$ cat config.mk
export PLATFORM = ihp-sg13g2
export DESIGN_NAME = mkio_manchester_rx
export DESIGN_NICKNAME = d
export VERILOG_FILES = /design/src/rtl/mkio_manchester_rx.sv
export SDC_FILE = /design/constraint.sdc
export NUM_CORES = 1
export LEC_CHECK = 0
export BUFFER_PORTS_ARGS = -buffer_cell sg13g2_buf_2
export CAP_MARGIN = 20
export CORE_MARGIN = 18
export CORE_UTILIZATION = 53
export CTS_CLUSTER_DIAMETER = 60
export DETAILED_ROUTE_END_ITERATION = 6
export PLACE_DENSITY = 0.85
export RECOVER_POWER = 50
export SYNTH_ARGS = -nofsm -noshare
export SYNTH_HDL_FRONTEND = slang
export SYNTH_SLANG_ARGS = --single-unit
$ cat constraint.sdc
create_clock -name clk -period 2 [get_ports clk]
set_input_delay 0.4 -clock clk [delete_from_list [all_inputs] [get_ports clk]]
set_output_delay 0.4 -clock clk [all_outputs]
set_load 0.01 [all_outputs]
$ cat src/rtl/mkio_manchester_rx.sv
// Manchester-II receive decoder for one MKIO (1553B) channel.
// Recovers sync type, 16 data bits and odd parity; reports each word as a one-cycle strobe.
`timescale 1ns/1ps
module mkio_manchester_rx #(
  parameter int unsigned CLK_PER_HALFBIT = 16,
  parameter int unsigned SYNC_MIN        = 44,
  parameter int unsigned SYNC_MAX        = 68,
  parameter int unsigned RESYNC_WIN      = 4
) (
  input  logic        clk,
  input  logic        reset,
  input  logic        rx_en,
  input  logic        DI1,
  input  logic        DI0,
  output logic [15:0] rx_data,
  output logic        rx_cmd_sync,
  output logic        rx_valid,
  output logic        rx_err,
  output logic [1:0]  rx_err_code,
  output logic        rx_busy
);

  localparam int unsigned SyncLen = 3 * CLK_PER_HALFBIT;
  localparam int unsigned CntW    = $clog2(SyncLen);
  localparam int unsigned RunW    = $clog2(SYNC_MAX + 2);

  localparam logic [CntW-1:0] CntH1      = CntW'(CLK_PER_HALFBIT / 2);
  localparam logic [CntW-1:0] CntH2      = CntW'(CLK_PER_HALFBIT + CLK_PER_HALFBIT / 2);
  localparam logic [CntW-1:0] CntMid     = CntW'(CLK_PER_HALFBIT);
  localparam logic [CntW-1:0] CntBitEnd  = CntW'(2 * CLK_PER_HALFBIT - 1);
  localparam logic [CntW-1:0] CntSyncEnd = CntW'(SyncLen - 1);
  localparam logic [CntW-1:0] CntWinLo   = CntW'(CLK_PER_HALFBIT - RESYNC_WIN);
  localparam logic [CntW-1:0] CntWinHi   = CntW'(CLK_PER_HALFBIT + RESYNC_WIN);
  localparam logic [RunW-1:0] RunMin     = RunW'(SYNC_MIN);
  localparam logic [RunW-1:0] RunMax     = RunW'(SYNC_MAX);
  localparam logic [RunW-1:0] RunSat     = RunW'(SYNC_MAX + 1);
  localparam logic [4:0]      LastBit    = 5'd16;
  localparam logic [1:0]      LvPos      = 2'b10;

  localparam logic [1:0] CodeSync = 2'b01;
  localparam logic [1:0] CodeManch = 2'b10;
  localparam logic [1:0] CodePar = 2'b11;

  typedef enum logic [1:0] {StIdle, StSync2, StData} state_e;

  function automatic logic lv_valid(input logic [1:0] lv);
    return lv[1] ^ lv[0];
  endfunction

  // Line level as {DI1, DI0}: s1 is the newest synchronised sample, s2 the working level.
  logic [1:0]      s1_q, s2_q, s3_q;
  logic [RunW-1:0] run_q, run_d;
  state_e          state_q, state_d;
  logic [CntW-1:0] cnt_q, cnt_d;
  logic [4:0]      bit_q, bit_d;
  logic [1:0]      h1_q, h1_d;
  logic [1:0]      post_q, post_d;
  logic            cmd_q, cmd_d;
  logic [15:0]     shift_q, shift_d;
  logic [15:0]     data_d;
  logic            cmd_out_d, valid_d, err_d, busy_d;
  logic [1:0]      code_d;
  logic            sync_ok, resync, bit_val;

  always_comb begin
    run_d = '0;
    if (lv_valid(s2_q) && (s1_q == s2_q)) begin
      run_d = (run_q == RunSat) ? run_q : run_q + 1'b1;
    end
  end

  // A sync edge is seen one stage early so that cnt = 0 lines up with the new level in s2.
  assign sync_ok = lv_valid(s1_q) && lv_valid(s2_q) && (s1_q != s2_q) &&
                   (run_q >= RunMin) && (run_q <= RunMax);
  assign resync  = (s2_q != s3_q) && (cnt_q >= CntWinLo) && (cnt_q <= CntWinHi);

  always_comb begin
    state_d   = state_q;
    cnt_d     = cnt_q;
    bit_d     = bit_q;
    h1_d      = h1_q;
    post_d    = post_q;
    cmd_d     = cmd_q;
    shift_d   = shift_q;
    data_d    = rx_data;
    cmd_out_d = rx_cmd_sync;
    valid_d   = 1'b0;
    err_d     = 1'b0;
    code_d    = '0;
    bit_val   = (h1_q == LvPos);

    unique case (state_q)
      StIdle: begin
        if (sync_ok) begin
          state_d = StSync2;
          cnt_d   = '0;
          bit_d   = '0;
          cmd_d   = (s2_q == LvPos);
          post_d  = s1_q;
        end
      end
      StSync2: begin
        cnt_d = cnt_q + 1'b1;
        if ((cnt_q == CntH2) && (s2_q != post_q)) begin
          state_d = StIdle;
          err_d   = 1'b1;
          code_d  = CodeSync;
        end else if (cnt_q == CntSyncEnd) begin
          state_d = StData;
          cnt_d   = '0;
          bit_d   = '0;
        end
      end
      StData: begin
        cnt_d = (cnt_q == CntBitEnd) ? '0 : cnt_q + 1'b1;
        if (resync) begin
          cnt_d = CntMid;
        end
        if (cnt_q == CntBitEnd) begin
          bit_d = bit_q + 1'b1;
        end
        if (cnt_q == CntH1) begin
          h1_d = s2_q;
        end
        if (cnt_q == CntH2) begin
          if (!lv_valid(h1_q) || !lv_valid(s2_q) || (h1_q == s2_q)) begin
            state_d = StIdle;
            err_d   = 1'b1;
            code_d  = CodeManch;
          end else if (bit_q == LastBit) begin
            // bit_val is the parity bit here; the word must carry an odd number of ones.
            state_d   = StIdle;
            data_d    = shift_q;
            cmd_out_d = cmd_q;
            if (^{shift_q, bit_val}) begin
              valid_d = 1'b1;
            end else begin
              err_d  = 1'b1;
              code_d = CodePar;
            end
          end else begin
            shift_d = {shift_q[14:0], bit_val};
          end
        end
      end
      default: state_d = StIdle;
    endcase

    if (!rx_en) begin
      state_d = StIdle;
      valid_d = 1'b0;
      err_d   = 1'b0;
      code_d  = '0;
    end
    busy_d = (state_d != StIdle);
  end

  always_ff @(posedge clk or negedge reset) begin
    if (!reset) begin
      s1_q        <= '0;
      s2_q        <= '0;
      s3_q        <= '0;
      run_q       <= '0;
      state_q     <= StIdle;
      cnt_q       <= '0;
      bit_q       <= '0;
      h1_q        <= '0;
      post_q      <= '0;
      cmd_q       <= 1'b0;
      shift_q     <= '0;
      rx_data     <= '0;
      rx_cmd_sync <= 1'b0;
      rx_valid    <= 1'b0;
      rx_err      <= 1'b0;
      rx_err_code <= '0;
      rx_busy     <= 1'b0;
    end else begin
      s1_q        <= {DI1, DI0};
      s2_q        <= s1_q;
      s3_q        <= s2_q;
      run_q       <= run_d;
      state_q     <= state_d;
      cnt_q       <= cnt_d;
      bit_q       <= bit_d;
      h1_q        <= h1_d;
      post_q      <= post_d;
      cmd_q       <= cmd_d;
      shift_q     <= shift_d;
      rx_data     <= data_d;
      rx_cmd_sync <= cmd_out_d;
      rx_valid    <= valid_d;
      rx_err      <= err_d;
      rx_err_code <= code_d;
      rx_busy     <= busy_d;
    end
  end

endmodule

==> results of run 1 <==
==> cell type report <==
type                       count  area (sq um)
timing repair buffer          51           415
clock buffer                  17           392
multi-input combinational    209          2450
fill                         557          4530
clock inverter                11          59.9
sequential                    69          3380
inverter                      10          54.4
==> cells by family (layout without fill, tap and decap cells) <==
logic type / after synthesis / after routing / share of synthesized area (%)
XOR/XNOR: 26 / 26 / 6.23
AND/OR/NAND/NOR: 95 / 95 / 14.3
AO/OA/AOI/OAI: 48 / 48 / 7.72
flip-flops: 69 / 69 / 55.8
buffers and inverters: 20 / 89 / 3.74
multiplexers: 40 / 40 / 12.2
==> cells in the final DEF, fill, tap and decap left out, types with 10 or more instances in the layout <==
cell type | netlist | final
sg13g2_o21ai_1 | 19 | 19
sg13g2_nor2b_1 | 14 | 15
sg13g2_a21oi_1 | 15 | 15
sg13g2_buf_8 | 5 | 16
sg13g2_nand2_1 | 17 | 17
sg13g2_nor2_1 | 22 | 22
sg13g2_dfrbpq_1 | 69 | 69
sg13g2_buf_2 | 2 | 25
sg13g2_xnor2_1 | 16 | 16
sg13g2_mux2_1 | 33 | 33
sg13g2_buf_1 | 1 | 26
sg13g2_inv_1 | 10 | 21
sg13g2_a22oi_1 | 10 | 10
sg13g2_xor2_1 | 10 | 10
==> flip-flops by register name, indices dropped and copies added, names as in the netlist <==
name	flops
bit_q	5
shift_q	16
s1_q	2
h1_q	2
rx_valid	1
cmd_q	1
run_q	7
rx_cmd_sync	1
rx_err	1
rx_err_code	2
s3_q	2
rx_data	16
s2_q	2
rx_busy	1
post_q	2
cnt_q	6
state_q	2
==> how the worst max path moves through the flow <==
stage                        start           to  slack, ns
after global placement    cnt_q[5]   rx_data[5]       0.54
after detailed placement   s2_q[1]   rx_data[2]       0.48
after floorplan            s2_q[1]  shift_q[11]       0.80
after global routing       s2_q[1]   rx_data[0]       0.27
final                      s2_q[1]   rx_data[2]       0.42
after CTS                 bit_q[1]   rx_data[2]       0.46
==> routing by layer <==
metal,vias to the layer above,GRT usage (%)
Metal5,-,0
Metal1,1212,-
Metal3,47,9.77
Metal2,1000,17.2
Metal4,3,0.0691
==> worst max-delay path, stage by stage (launching register included) <==
cell             delay, ns
sg13g2_dfrbpq_1       0.25
sg13g2_nor2b_1        0.20
sg13g2_a22oi_1        0.18
sg13g2_nand2b_1       0.12
sg13g2_nor2_1         0.24
sg13g2_buf_1          0.27
sg13g2_mux2_1         0.21
==> where the power goes <==
group | internal (W) | switching [W]
Combinational | 0.0000192 | 0.0000335
Clock | 0.000618 | 0.000376
Sequential | 0.00188 | 0.0000100
Total | 0.00251 | 0.000420
==> metrics by stage <==
| step | hold WS (ns) | std cells | power (W) | worst slack (ns) |
|---|---|---|---|---|
| final | 0.159 | 367 | 0.00293 | 0.424 |
| after global routing | 0.130 | 367 | 0.00303 | 0.275 |
| after CTS | 0.145 | 367 | 0.00296 | 0.457 |
| after detailed placement | 0.216 | 339 | 0.00196 | 0.478 |
| after global placement | 0.206 | 339 | 0.00195 | 0.539 |
| after floorplan | 0.201 | 298 | 0.00194 | 0.799 |
==> synth_stat cells, types with 3 or more instances <==
master / number / area, sq um
sg13g2_nor2b_1: 14 / 127
sg13g2_o21ai_1: 19 / 172
sg13g2_mux2_1: 33 / 599
sg13g2_nor2_1: 22 / 160
sg13g2_mux2_2: 7 / 140
sg13g2_a21o_1: 4 / 50.8
sg13g2_nand4_1: 3 / 32.7
sg13g2_nor2b_2: 3 / 38.1
sg13g2_and2_1: 7 / 63.5
sg13g2_nand2_1: 17 / 123
sg13g2_dfrbpq_1: 69 / 3380
sg13g2_inv_1: 10 / 54.4
sg13g2_a21oi_1: 15 / 136
sg13g2_buf_8: 5 / 118
sg13g2_nand3_1: 7 / 63.5
sg13g2_nand2b_1: 4 / 36.3
sg13g2_xnor2_1: 16 / 232
sg13g2_xor2_1: 10 / 145
sg13g2_a22oi_1: 10 / 108
==> flow_summary_export.csv, run 1 <==
group,metric,value,unit
pwr,cellLeakagePower,326,nW
floorplan,floorplan.initialDensity,53.7,%
floorplan,placeableCoreArea,11300,sq um
timing,final_min_period_over_clock_period,78.8,%
clocking,cts-resized-gates,0,
clocking,cts_sinks,69,
synth,synth_area,6060,sq um
setup_path,kind_of_critical_path,"flip-flop to flip-flop",
timing,slew_headroom,88.2,%
placed_design,sum_of_net_half_perimeters_after_detailed_placement,6400,um
cells_and_area,final_util,59.8,%
timing,worst-slew-pin-transition,0.295,ns
synth,yosysWarnings,1,
timing,final-max-slew-violation-count,0,
synth,synthesis.area_per_instance,20.3,sq um
clocking,postCtsSetupBuffers,0,
setup_path,setup.worst_path.start_class,"flip-flop",
cells_and_area,layout-area-overhead-vs-synth,11.4,%
global_routing,first_global_vias,2441,
setup_path,worst-r2r-setup-slack,0.42,ns
clocking,cts_buffer_depth,2,
placed_design,place_congestion,0.455,
placed_design,standard_cell_area_after_detailed_placement,6300,sq um
clocking,tritoncts,"built",
clocking,latest_clock_arrival_within_the_worst_skew_pair,0.33,ns
timing,setup_tns,0,ns
route,detailroute.via_count,2262,
timing,finalHoldViolCount,0,
route,wirelength,8760,um
synth,netlist_cell_types,34,
cells_and_area,fin_nets,363,
global_routing,gr-usage-all-layers,6.54,%
floorplan,die_height,143,um
route,top_layer,"Metal5",
status,violations,"fanout limit",
timing,max_freq,0.635,GHz
setup_path,worstPathRequired,2.21,ns
clocking,root_buffer,"sg13g2_buf_4",
cells_and_area,fraction_of_layout_cells_with_a_size_suffix_above_1,15.5,%
synth,net_count_of_the_mapped_netlist,303,
route,detailedRoute.firstPassIterationCount,4,
clocking,hold_buffers,0,
pwr,worst_voltage_drop_across_the_vdd_grid,3.02,mV
clocking,cts_buffers,17,
synth,yosys_register_bits,69,
route,metal2_layer_wirelength_in_the_final_routing,4870,um
worst_hold_path,hold_end,"s1_q[0]",
timing,fin_skew,0.00335,ns
pwr,power.density,435,nW/um^2
timing,setup-violations-final,0,
synth,syn-instance-count,298,
route,drt-wirelength-per-cell,23.9,um
setup_path,critical_path.reg2reg.startpoint,"s2_q[1]",
setup_path,critical_path_arrival,1.79,ns
floorplan,fp.dieArea,20400,sq um
floorplan,top_level_ports,27,
timing,grt_setup_unrepaired,"no",
route,wl_metal3,3630,um
setup_path,worst-path-max-fanout,8,
floorplan,die_w,143,um
route,metal4_length,238,um
timing,period_minus_slack,1.58,ns
global_routing,grt_max_degree,17,
setup_path,rr_endpoint,"rx_data[2]",
run,max_cap_violations,0,
global_routing,grt_antenna_before_repair,0,
worst_hold_path,whs_path_depth,1,
route,detailedRoute.firstIterationViolations,200,
timing,drv_fanout,1,
placed_design,port-buffer-count,26,
worst_hold_path,timing.hold.worst.class,"input pin to flip-flop",
global_routing,grt_ovf,0,
route,postRouteAntennaNets,0,
clocking,worst_setup_hold_path_clk_slew,0.03,ns
status,status,"finished with violations",
synth,synth_sequential_area_ratio,55.8,%
route,detail_route.drc_violations,0,
global_routing,grt_pass1_wl,15000,um
clocking,clock_tree.htree_level_count,4,
route,vias_per_cell,6.16,
setup_path,timing.critical_path.to_type,"flip-flop",
cells_and_area,n_antenna_cell,0,
worst_hold_path,timing.hold.worst.start,"DI0",
floorplan,tap-cell-count,0,
setup_path,timing.reg2reg.worst_path_depth,6,
synth,synth_top_flop_cell,"sg13g2_dfrbpq_1",
floorplan,rows,28,
cells_and_area,finalInstanceArea,6750,sq um
Power figures use the tool's default switching activity.
==> run 2: changes to the inputs <==
Settings changed: PLACE_DENSITY 0.85 to 0.88.
Clock period 2 ns to 1.4 ns, I/O delays scaled along.
==> flow_summary_export.csv, run 2 (same netlist as run 1, synthesis figures left out) <==
group,metric,value,unit
clocking,tritoncts,"built",
pwr,worst_voltage_drop_across_the_vdd_grid,3.92,mV
floorplan,placeableCoreArea,11300,sq um
route,metal4_length,330,um
clocking,cts_buffers,17,
global_routing,grt_antenna_before_repair,0,
setup_path,setup.worst_path.start_class,"flip-flop",
cells_and_area,fin_nets,372,
timing,setup_tns,0,ns
status,status,"finished with violations",
global_routing,grt_max_degree,17,
setup_path,timing.critical_path.to_type,"flip-flop",
clocking,root_buffer,"sg13g2_buf_4",
route,detail_route.drc_violations,0,
global_routing,gr-usage-all-layers,6.76,%
cells_and_area,n_antenna_cell,0,
worst_hold_path,timing.hold.worst.class,"input pin to flip-flop",
cells_and_area,register_area,3380,sq um
route,wirelength,9230,um
run,max_cap_violations,0,
timing,grt_setup_unrepaired,"yes",
clocking,latest_clock_arrival_within_the_worst_skew_pair,0.34,ns
cells_and_area,fillerInstances,539,
pwr,cellLeakagePower,324,nW
placed_design,worst_case_setup_slack_after_placement,0.00562,ns
route,detailedRoute.firstPassIterationCount,4,
cells_and_area,layout.cells.most_common,"sg13g2_dfrbpq_1",
floorplan,die_w,143,um
timing,drv_fanout,1,
route,vias_per_cell,6.38,
floorplan,rows,28,
floorplan,fp.dieArea,20400,sq um
timing,max_freq,0.747,GHz
floorplan,top_level_ports,27,
clocking,cts_sinks,69,
setup_path,worstPathRequired,1.62,ns
timing,finalHoldViolCount,0,
global_routing,grt_ovf,0,
setup_path,worst-path-max-fanout,8,
route,postRouteAntennaNets,0,
placed_design,standard_cell_area_after_detailed_placement,6380,sq um
placed_design,place_congestion,0.455,
placed_design,port-buffer-count,26,
setup_path,worst-r2r-setup-slack,0.06,ns
floorplan,tap-cell-count,0,
route,detailroute.via_count,2397,
route,detailedRoute.firstIterationViolations,228,
timing,setup_ws,0.0605,ns
global_routing,first_global_vias,2439,
setup_path,kind_of_critical_path,"flip-flop to flip-flop",
setup_path,critical_path_arrival,1.56,ns
cells_and_area,fraction_of_layout_cells_with_a_size_suffix_above_1,17.3,%
status,violations,"fanout limit",
timing,slew_headroom,87.3,%
cells_and_area,mostFrequentLayoutCells,"68 x sg13g2_dfrbpq_1, 33 x sg13g2_mux2_1, 29 x sg13g2_buf_2, 29 x sg13g2_buf_1",
route,metal2_layer_wirelength_in_the_final_routing,5210,um
timing,period_minus_slack,1.34,ns
timing,setup-violations-final,0,
clocking,clock_tree.htree_level_count,4,
cells_and_area,largest_registers,"rx_data: 16 flops, shift_q: 16 flops, run_q: 7 flops",
timing,fin_skew,0.00464,ns
route,top_layer,"Metal4",
clocking,worst_setup_hold_path_clk_slew,0.03,ns
timing,worst-slew-pin-transition,0.319,ns
cells_and_area,layout-area-overhead-vs-synth,13.0,%
placed_design,sum_of_net_half_perimeters_after_detailed_placement,6900,um
cells_and_area,finalInstanceArea,6850,sq um
cells_and_area,multi_input_area,2450,sq um
timing,final-max-slew-violation-count,0,
clocking,cts_buffer_depth,2,
route,wl_metal3,3700,um
timing,final_min_period_over_clock_period,95.7,%
route,drt-wirelength-per-cell,24.6,um
floorplan,die_height,143,um
floorplan,floorplan.initialDensity,53.7,%
global_routing,grt_pass1_wl,15300,um
pwr,power.density,613,nW/um^2
[run 2: changes by cell type in the layout (fill, tap and decap cells not counted), sizes merged]
cell,change
dlygate4sd3,+1
buf,+8
[run 2: timing repair]
item | in CTS | in global routing
setup buffers | 0 | 0
endpoints found under the hold margin | 0 | 1
hold buffers | 0 | 1
resized for setup | 1 | 4
gates cloned | 0 | 0
setup endpoints to repair | 15 | 20
[run 2: through the flow]
stage	util (%)	power [W]	hold slack (ns)	cells
6_report	60.7	0.00420	0.0352	376
5_1_grt	60.7	0.00432	0.0123	376
4_1_cts	60.6	0.00422	0.0186	375
3_5_place_dp	56.6	0.00280	0.212	347
3_3_place_gp	56.6	0.00279	0.209	347
2_1_floorplan	-	0.00277	0.201	298
[run 2: path summary, 6_finish.rpt]
kind                                to    start  cells after the start
max                         rx_data[1]  s2_q[1]                      6
min                            s1_q[1]      DI1                      1
max reg2reg                 rx_data[1]  s2_q[1]                      6
min reg2reg                    s2_q[1]  s1_q[1]                      0
max in group asynchronous    post_q[1]    reset                      3
min in group asynchronous  rx_data[11]    reset                      1
[run 2: final cells by class]
| cell class | instances | share of cell area, % |
|---|---|---|
| inverters | 10 | 0.795 |
| multi-input cells | 209 | 35.9 |
| clock buffers | 17 | 5.72 |
| repair buffers | 60 | 7.37 |
| clock inverters | 11 | 0.874 |
| flip-flops and latches | 69 | 49.4 |
[run 2: where the power goes]
group,total [W],switching (W),internal (W)
combinational,0.0000748,0.0000458,0.0000290
clock,0.00143,0.000543,0.000884
sequential,0.00270,0.0000175,0.00268
total,0.00420,0.000606,0.00359
[run 2: critical path, cell delays in order, from the launching register on]
cell             delay [ns]
sg13g2_dfrbpq_1        0.24
sg13g2_nor2b_2         0.17
sg13g2_a22oi_1         0.14
sg13g2_nand2b_1        0.14
sg13g2_nor2_2          0.14
sg13g2_buf_2           0.20
sg13g2_mux2_1          0.19
[run 2: per-layer routing]
| metal | vias up | global-route usage, % |
|---|---|---|
| Metal3 | 63 | 9.47 |
| Metal1 | 1225 | - |
| Metal5 | - | 0 |
| Metal2 | 1109 | 18.6 |
| Metal4 | 0 | 0.0691 |
==> run 3: changes to the inputs <==
Settings changed: PLACE_DENSITY 0.88 to 0.77.
==> flow_summary_export.csv, run 3 (same netlist as run 1, synthesis figures left out) <==
group,metric,value,unit
timing,setup-violations-final,0,
clocking,hold_buffers,0,
global_routing,grt_antenna_before_repair,0,
setup_path,critical_path.reg2reg.startpoint,"s2_q[0]",
setup_path,worst-path-max-fanout,6,
global_routing,use_metal4,0.0461,%
setup_path,worstPathRequired,1.61,ns
setup_path,worst-r2r-setup-slack,0.11,ns
worst_hold_path,timing.hold.worst.class,"input pin to flip-flop",
clocking,cts_buffer_depth,2,
placed_design,place_congestion,0.454,
setup_path,max_stage_delay,0.26,ns
cells_and_area,mostFrequentLayoutCells,"69 x sg13g2_dfrbpq_1, 36 x sg13g2_buf_1, 33 x sg13g2_mux2_1, 23 x sg13g2_buf_2",
status,status,"finished with violations",
timing,period_minus_slack,1.29,ns
floorplan,placeableCoreArea,11300,sq um
route,detailedRoute.firstPassIterationCount,4,
cells_and_area,layout-area-overhead-vs-synth,12.8,%
timing,worst-slew-pin-transition,0.303,ns
cells_and_area,layout.cells.most_common,"sg13g2_dfrbpq_1",
timing,setup_tns,0,ns
setup_path,critical_path_arrival,1.51,ns
pwr,power.density,616,nW/um^2
worst_hold_path,timing.hold.worst.start,"DI0",
clocking,worst_setup_hold_path_clk_slew,0.03,ns
global_routing,first_global_vias,2420,
placed_design,port-buffer-count,26,
setup_path,setup.worst_path.start_class,"flip-flop",
timing,fin_skew,0.00510,ns
route,detailroute.via_count,2317,
pwr,worst_voltage_drop_across_the_vdd_grid,6.36,mV
floorplan,top_level_ports,27,
timing,slew_headroom,87.9,%
worst_hold_path,whs_path_depth,1,
global_routing,grt_pass1_wl,14600,um
global_routing,use_metal3,9.49,%
cells_and_area,fin_nets,372,
floorplan,rows,28,
route,vias_per_cell,6.16,
timing,finalHoldViolCount,0,
global_routing,gr-usage-all-layers,6.36,%
clocking,clock_tree.htree_level_count,4,
timing,final_min_period_over_clock_period,92.2,%
floorplan,die_w,143,um
clocking,cts_buffers,17,
pwr,cellLeakagePower,317,nW
setup_path,timing.critical_path.to_type,"flip-flop",
clocking,tritoncts,"built",
global_routing,grt_util_metal2,16.8,%
cells_and_area,n_antenna_cell,0,
floorplan,die_height,143,um
setup_path,kind_of_critical_path,"flip-flop to flip-flop",
route,postRouteAntennaNets,0,
floorplan,tap-cell-count,0,
timing,max_freq,0.774,GHz
route,drt-wirelength-per-cell,23.2,um
floorplan,floorplan.initialDensity,53.7,%
cells_and_area,largest_registers,"rx_data: 16 flops, shift_q: 16 flops, run_q: 7 flops",
setup_path,critical_path_buffer_and_inverter_count,0,
timing,grt_setup_unrepaired,"no",
route,detailedRoute.firstIterationViolations,144,
setup_path,timing.reg2reg.worst_path_depth,5,
global_routing,grt_ovf,0,
setup_path,critical_path.cell_chain,"nor2b_2 -> a22oi_1 -> or3_1 -> nor2_1 -> mux2_1",
global_routing,grt_max_degree,17,
clocking,cts_sinks,69,
setup_path,largest_delay_contributor_family_on_the_critical_path,"simple AND/OR/NAND/NOR gates",
run,max_cap_violations,0,
global_routing,gr-max-usage-layer,"Metal2",
floorplan,fp.dieArea,20400,sq um
route,detail_route.drc_violations,0,
clocking,latest_clock_arrival_within_the_worst_skew_pair,0.33,ns
status,violations,"fanout limit",
setup_path,rr_endpoint,"cmd_q",
clocking,root_buffer,"sg13g2_buf_4",
worst_hold_path,hold_end,"s1_q[0]",
cells_and_area,fraction_of_layout_cells_with_a_size_suffix_above_1,15.7,%
timing,final-max-slew-violation-count,0,
timing,drv_fanout,1,
placed_design,sum_of_net_half_perimeters_after_detailed_placement,6400,um
setup_path,critPathSlowestCell,"sg13g2_dfrbpq_1",
route,wirelength,8710,um
timing,fin_hold_ws,0.0349,ns
## run 3: cell types whose count changed in the layout (fill, tap and decap cells not counted), sizes merged
cell / before / now
dlygate4sd3: 1 / 0
buf: 76 / 77
## run 3: routing by layer
| layer | routed length, um | vias up |
|---|---|---|
| Metal2 | 4920 | 1057 |
| Metal3 | 3720 | 24 |
| Metal1 | - | 1236 |
| Metal5 | 0 | - |
| Metal4 | 67 | 0 |
## run 3: metrics by stage
step / setup slack (ns) / total power, W / cells / utilization [%] / cell area, sq um
after CTS: 0.0526 / 0.00424 / 374 / 60.6 / 6830
after detailed placement: 0.0664 / 0.00280 / 346 / 56.5 / 6380
final: 0.109 / 0.00421 / 376 / 60.6 / 6840
after floorplan: 0.199 / 0.00277 / 298 / - / 6060
after global placement: 0.113 / 0.00280 / 346 / 56.5 / 6380
after global routing: 0.0219 / 0.00433 / 376 / 60.6 / 6840
## run 3: what timing repair did
action                     in CTS  in global routing
setup endpoints to repair       0                 25
gates resized for setup         0                  5
setup buffers                   0                  2
## run 3: final cells by class
type	count	area [sq um]
fillers	574	4440
flip-flops and latches	69	3380
multi-input cells	209	2470
repair buffers	60	484
clock buffers	17	392
clock inverters	11	59.9
inverters	10	54.4
## run 3: worst max-delay path by stage
stage	from	end	slack (ns)	cells past startpoint
after floorplan	s2_q[1]	shift_q[11]	0.20	6
after global placement	bit_q[4]	rx_data[4]	0.11	7
after detailed placement	s2_q[1]	shift_q[14]	0.07	6
after CTS	s2_q[1]	shift_q[14]	0.05	6
after global routing	s2_q[1]	rx_data[11]	0.02	7
final	s2_q[0]	cmd_q	0.11	5
## run 3: worst reg2reg max path: stages, from the launching register on
cell and delay (ns):
sg13g2_dfrbpq_1 0.26, sg13g2_nor2b_2 0.17, sg13g2_a22oi_1 0.08, sg13g2_or3_1 0.22
sg13g2_nor2_1 0.24, sg13g2_mux2_1 0.21
## run 3: power breakdown
group	internal, W	total (W)	switching, W
Combinational	0.0000275	0.0000725	0.0000449
Clock	0.000884	0.00144	0.000558
Sequential	0.00268	0.00270	0.0000170
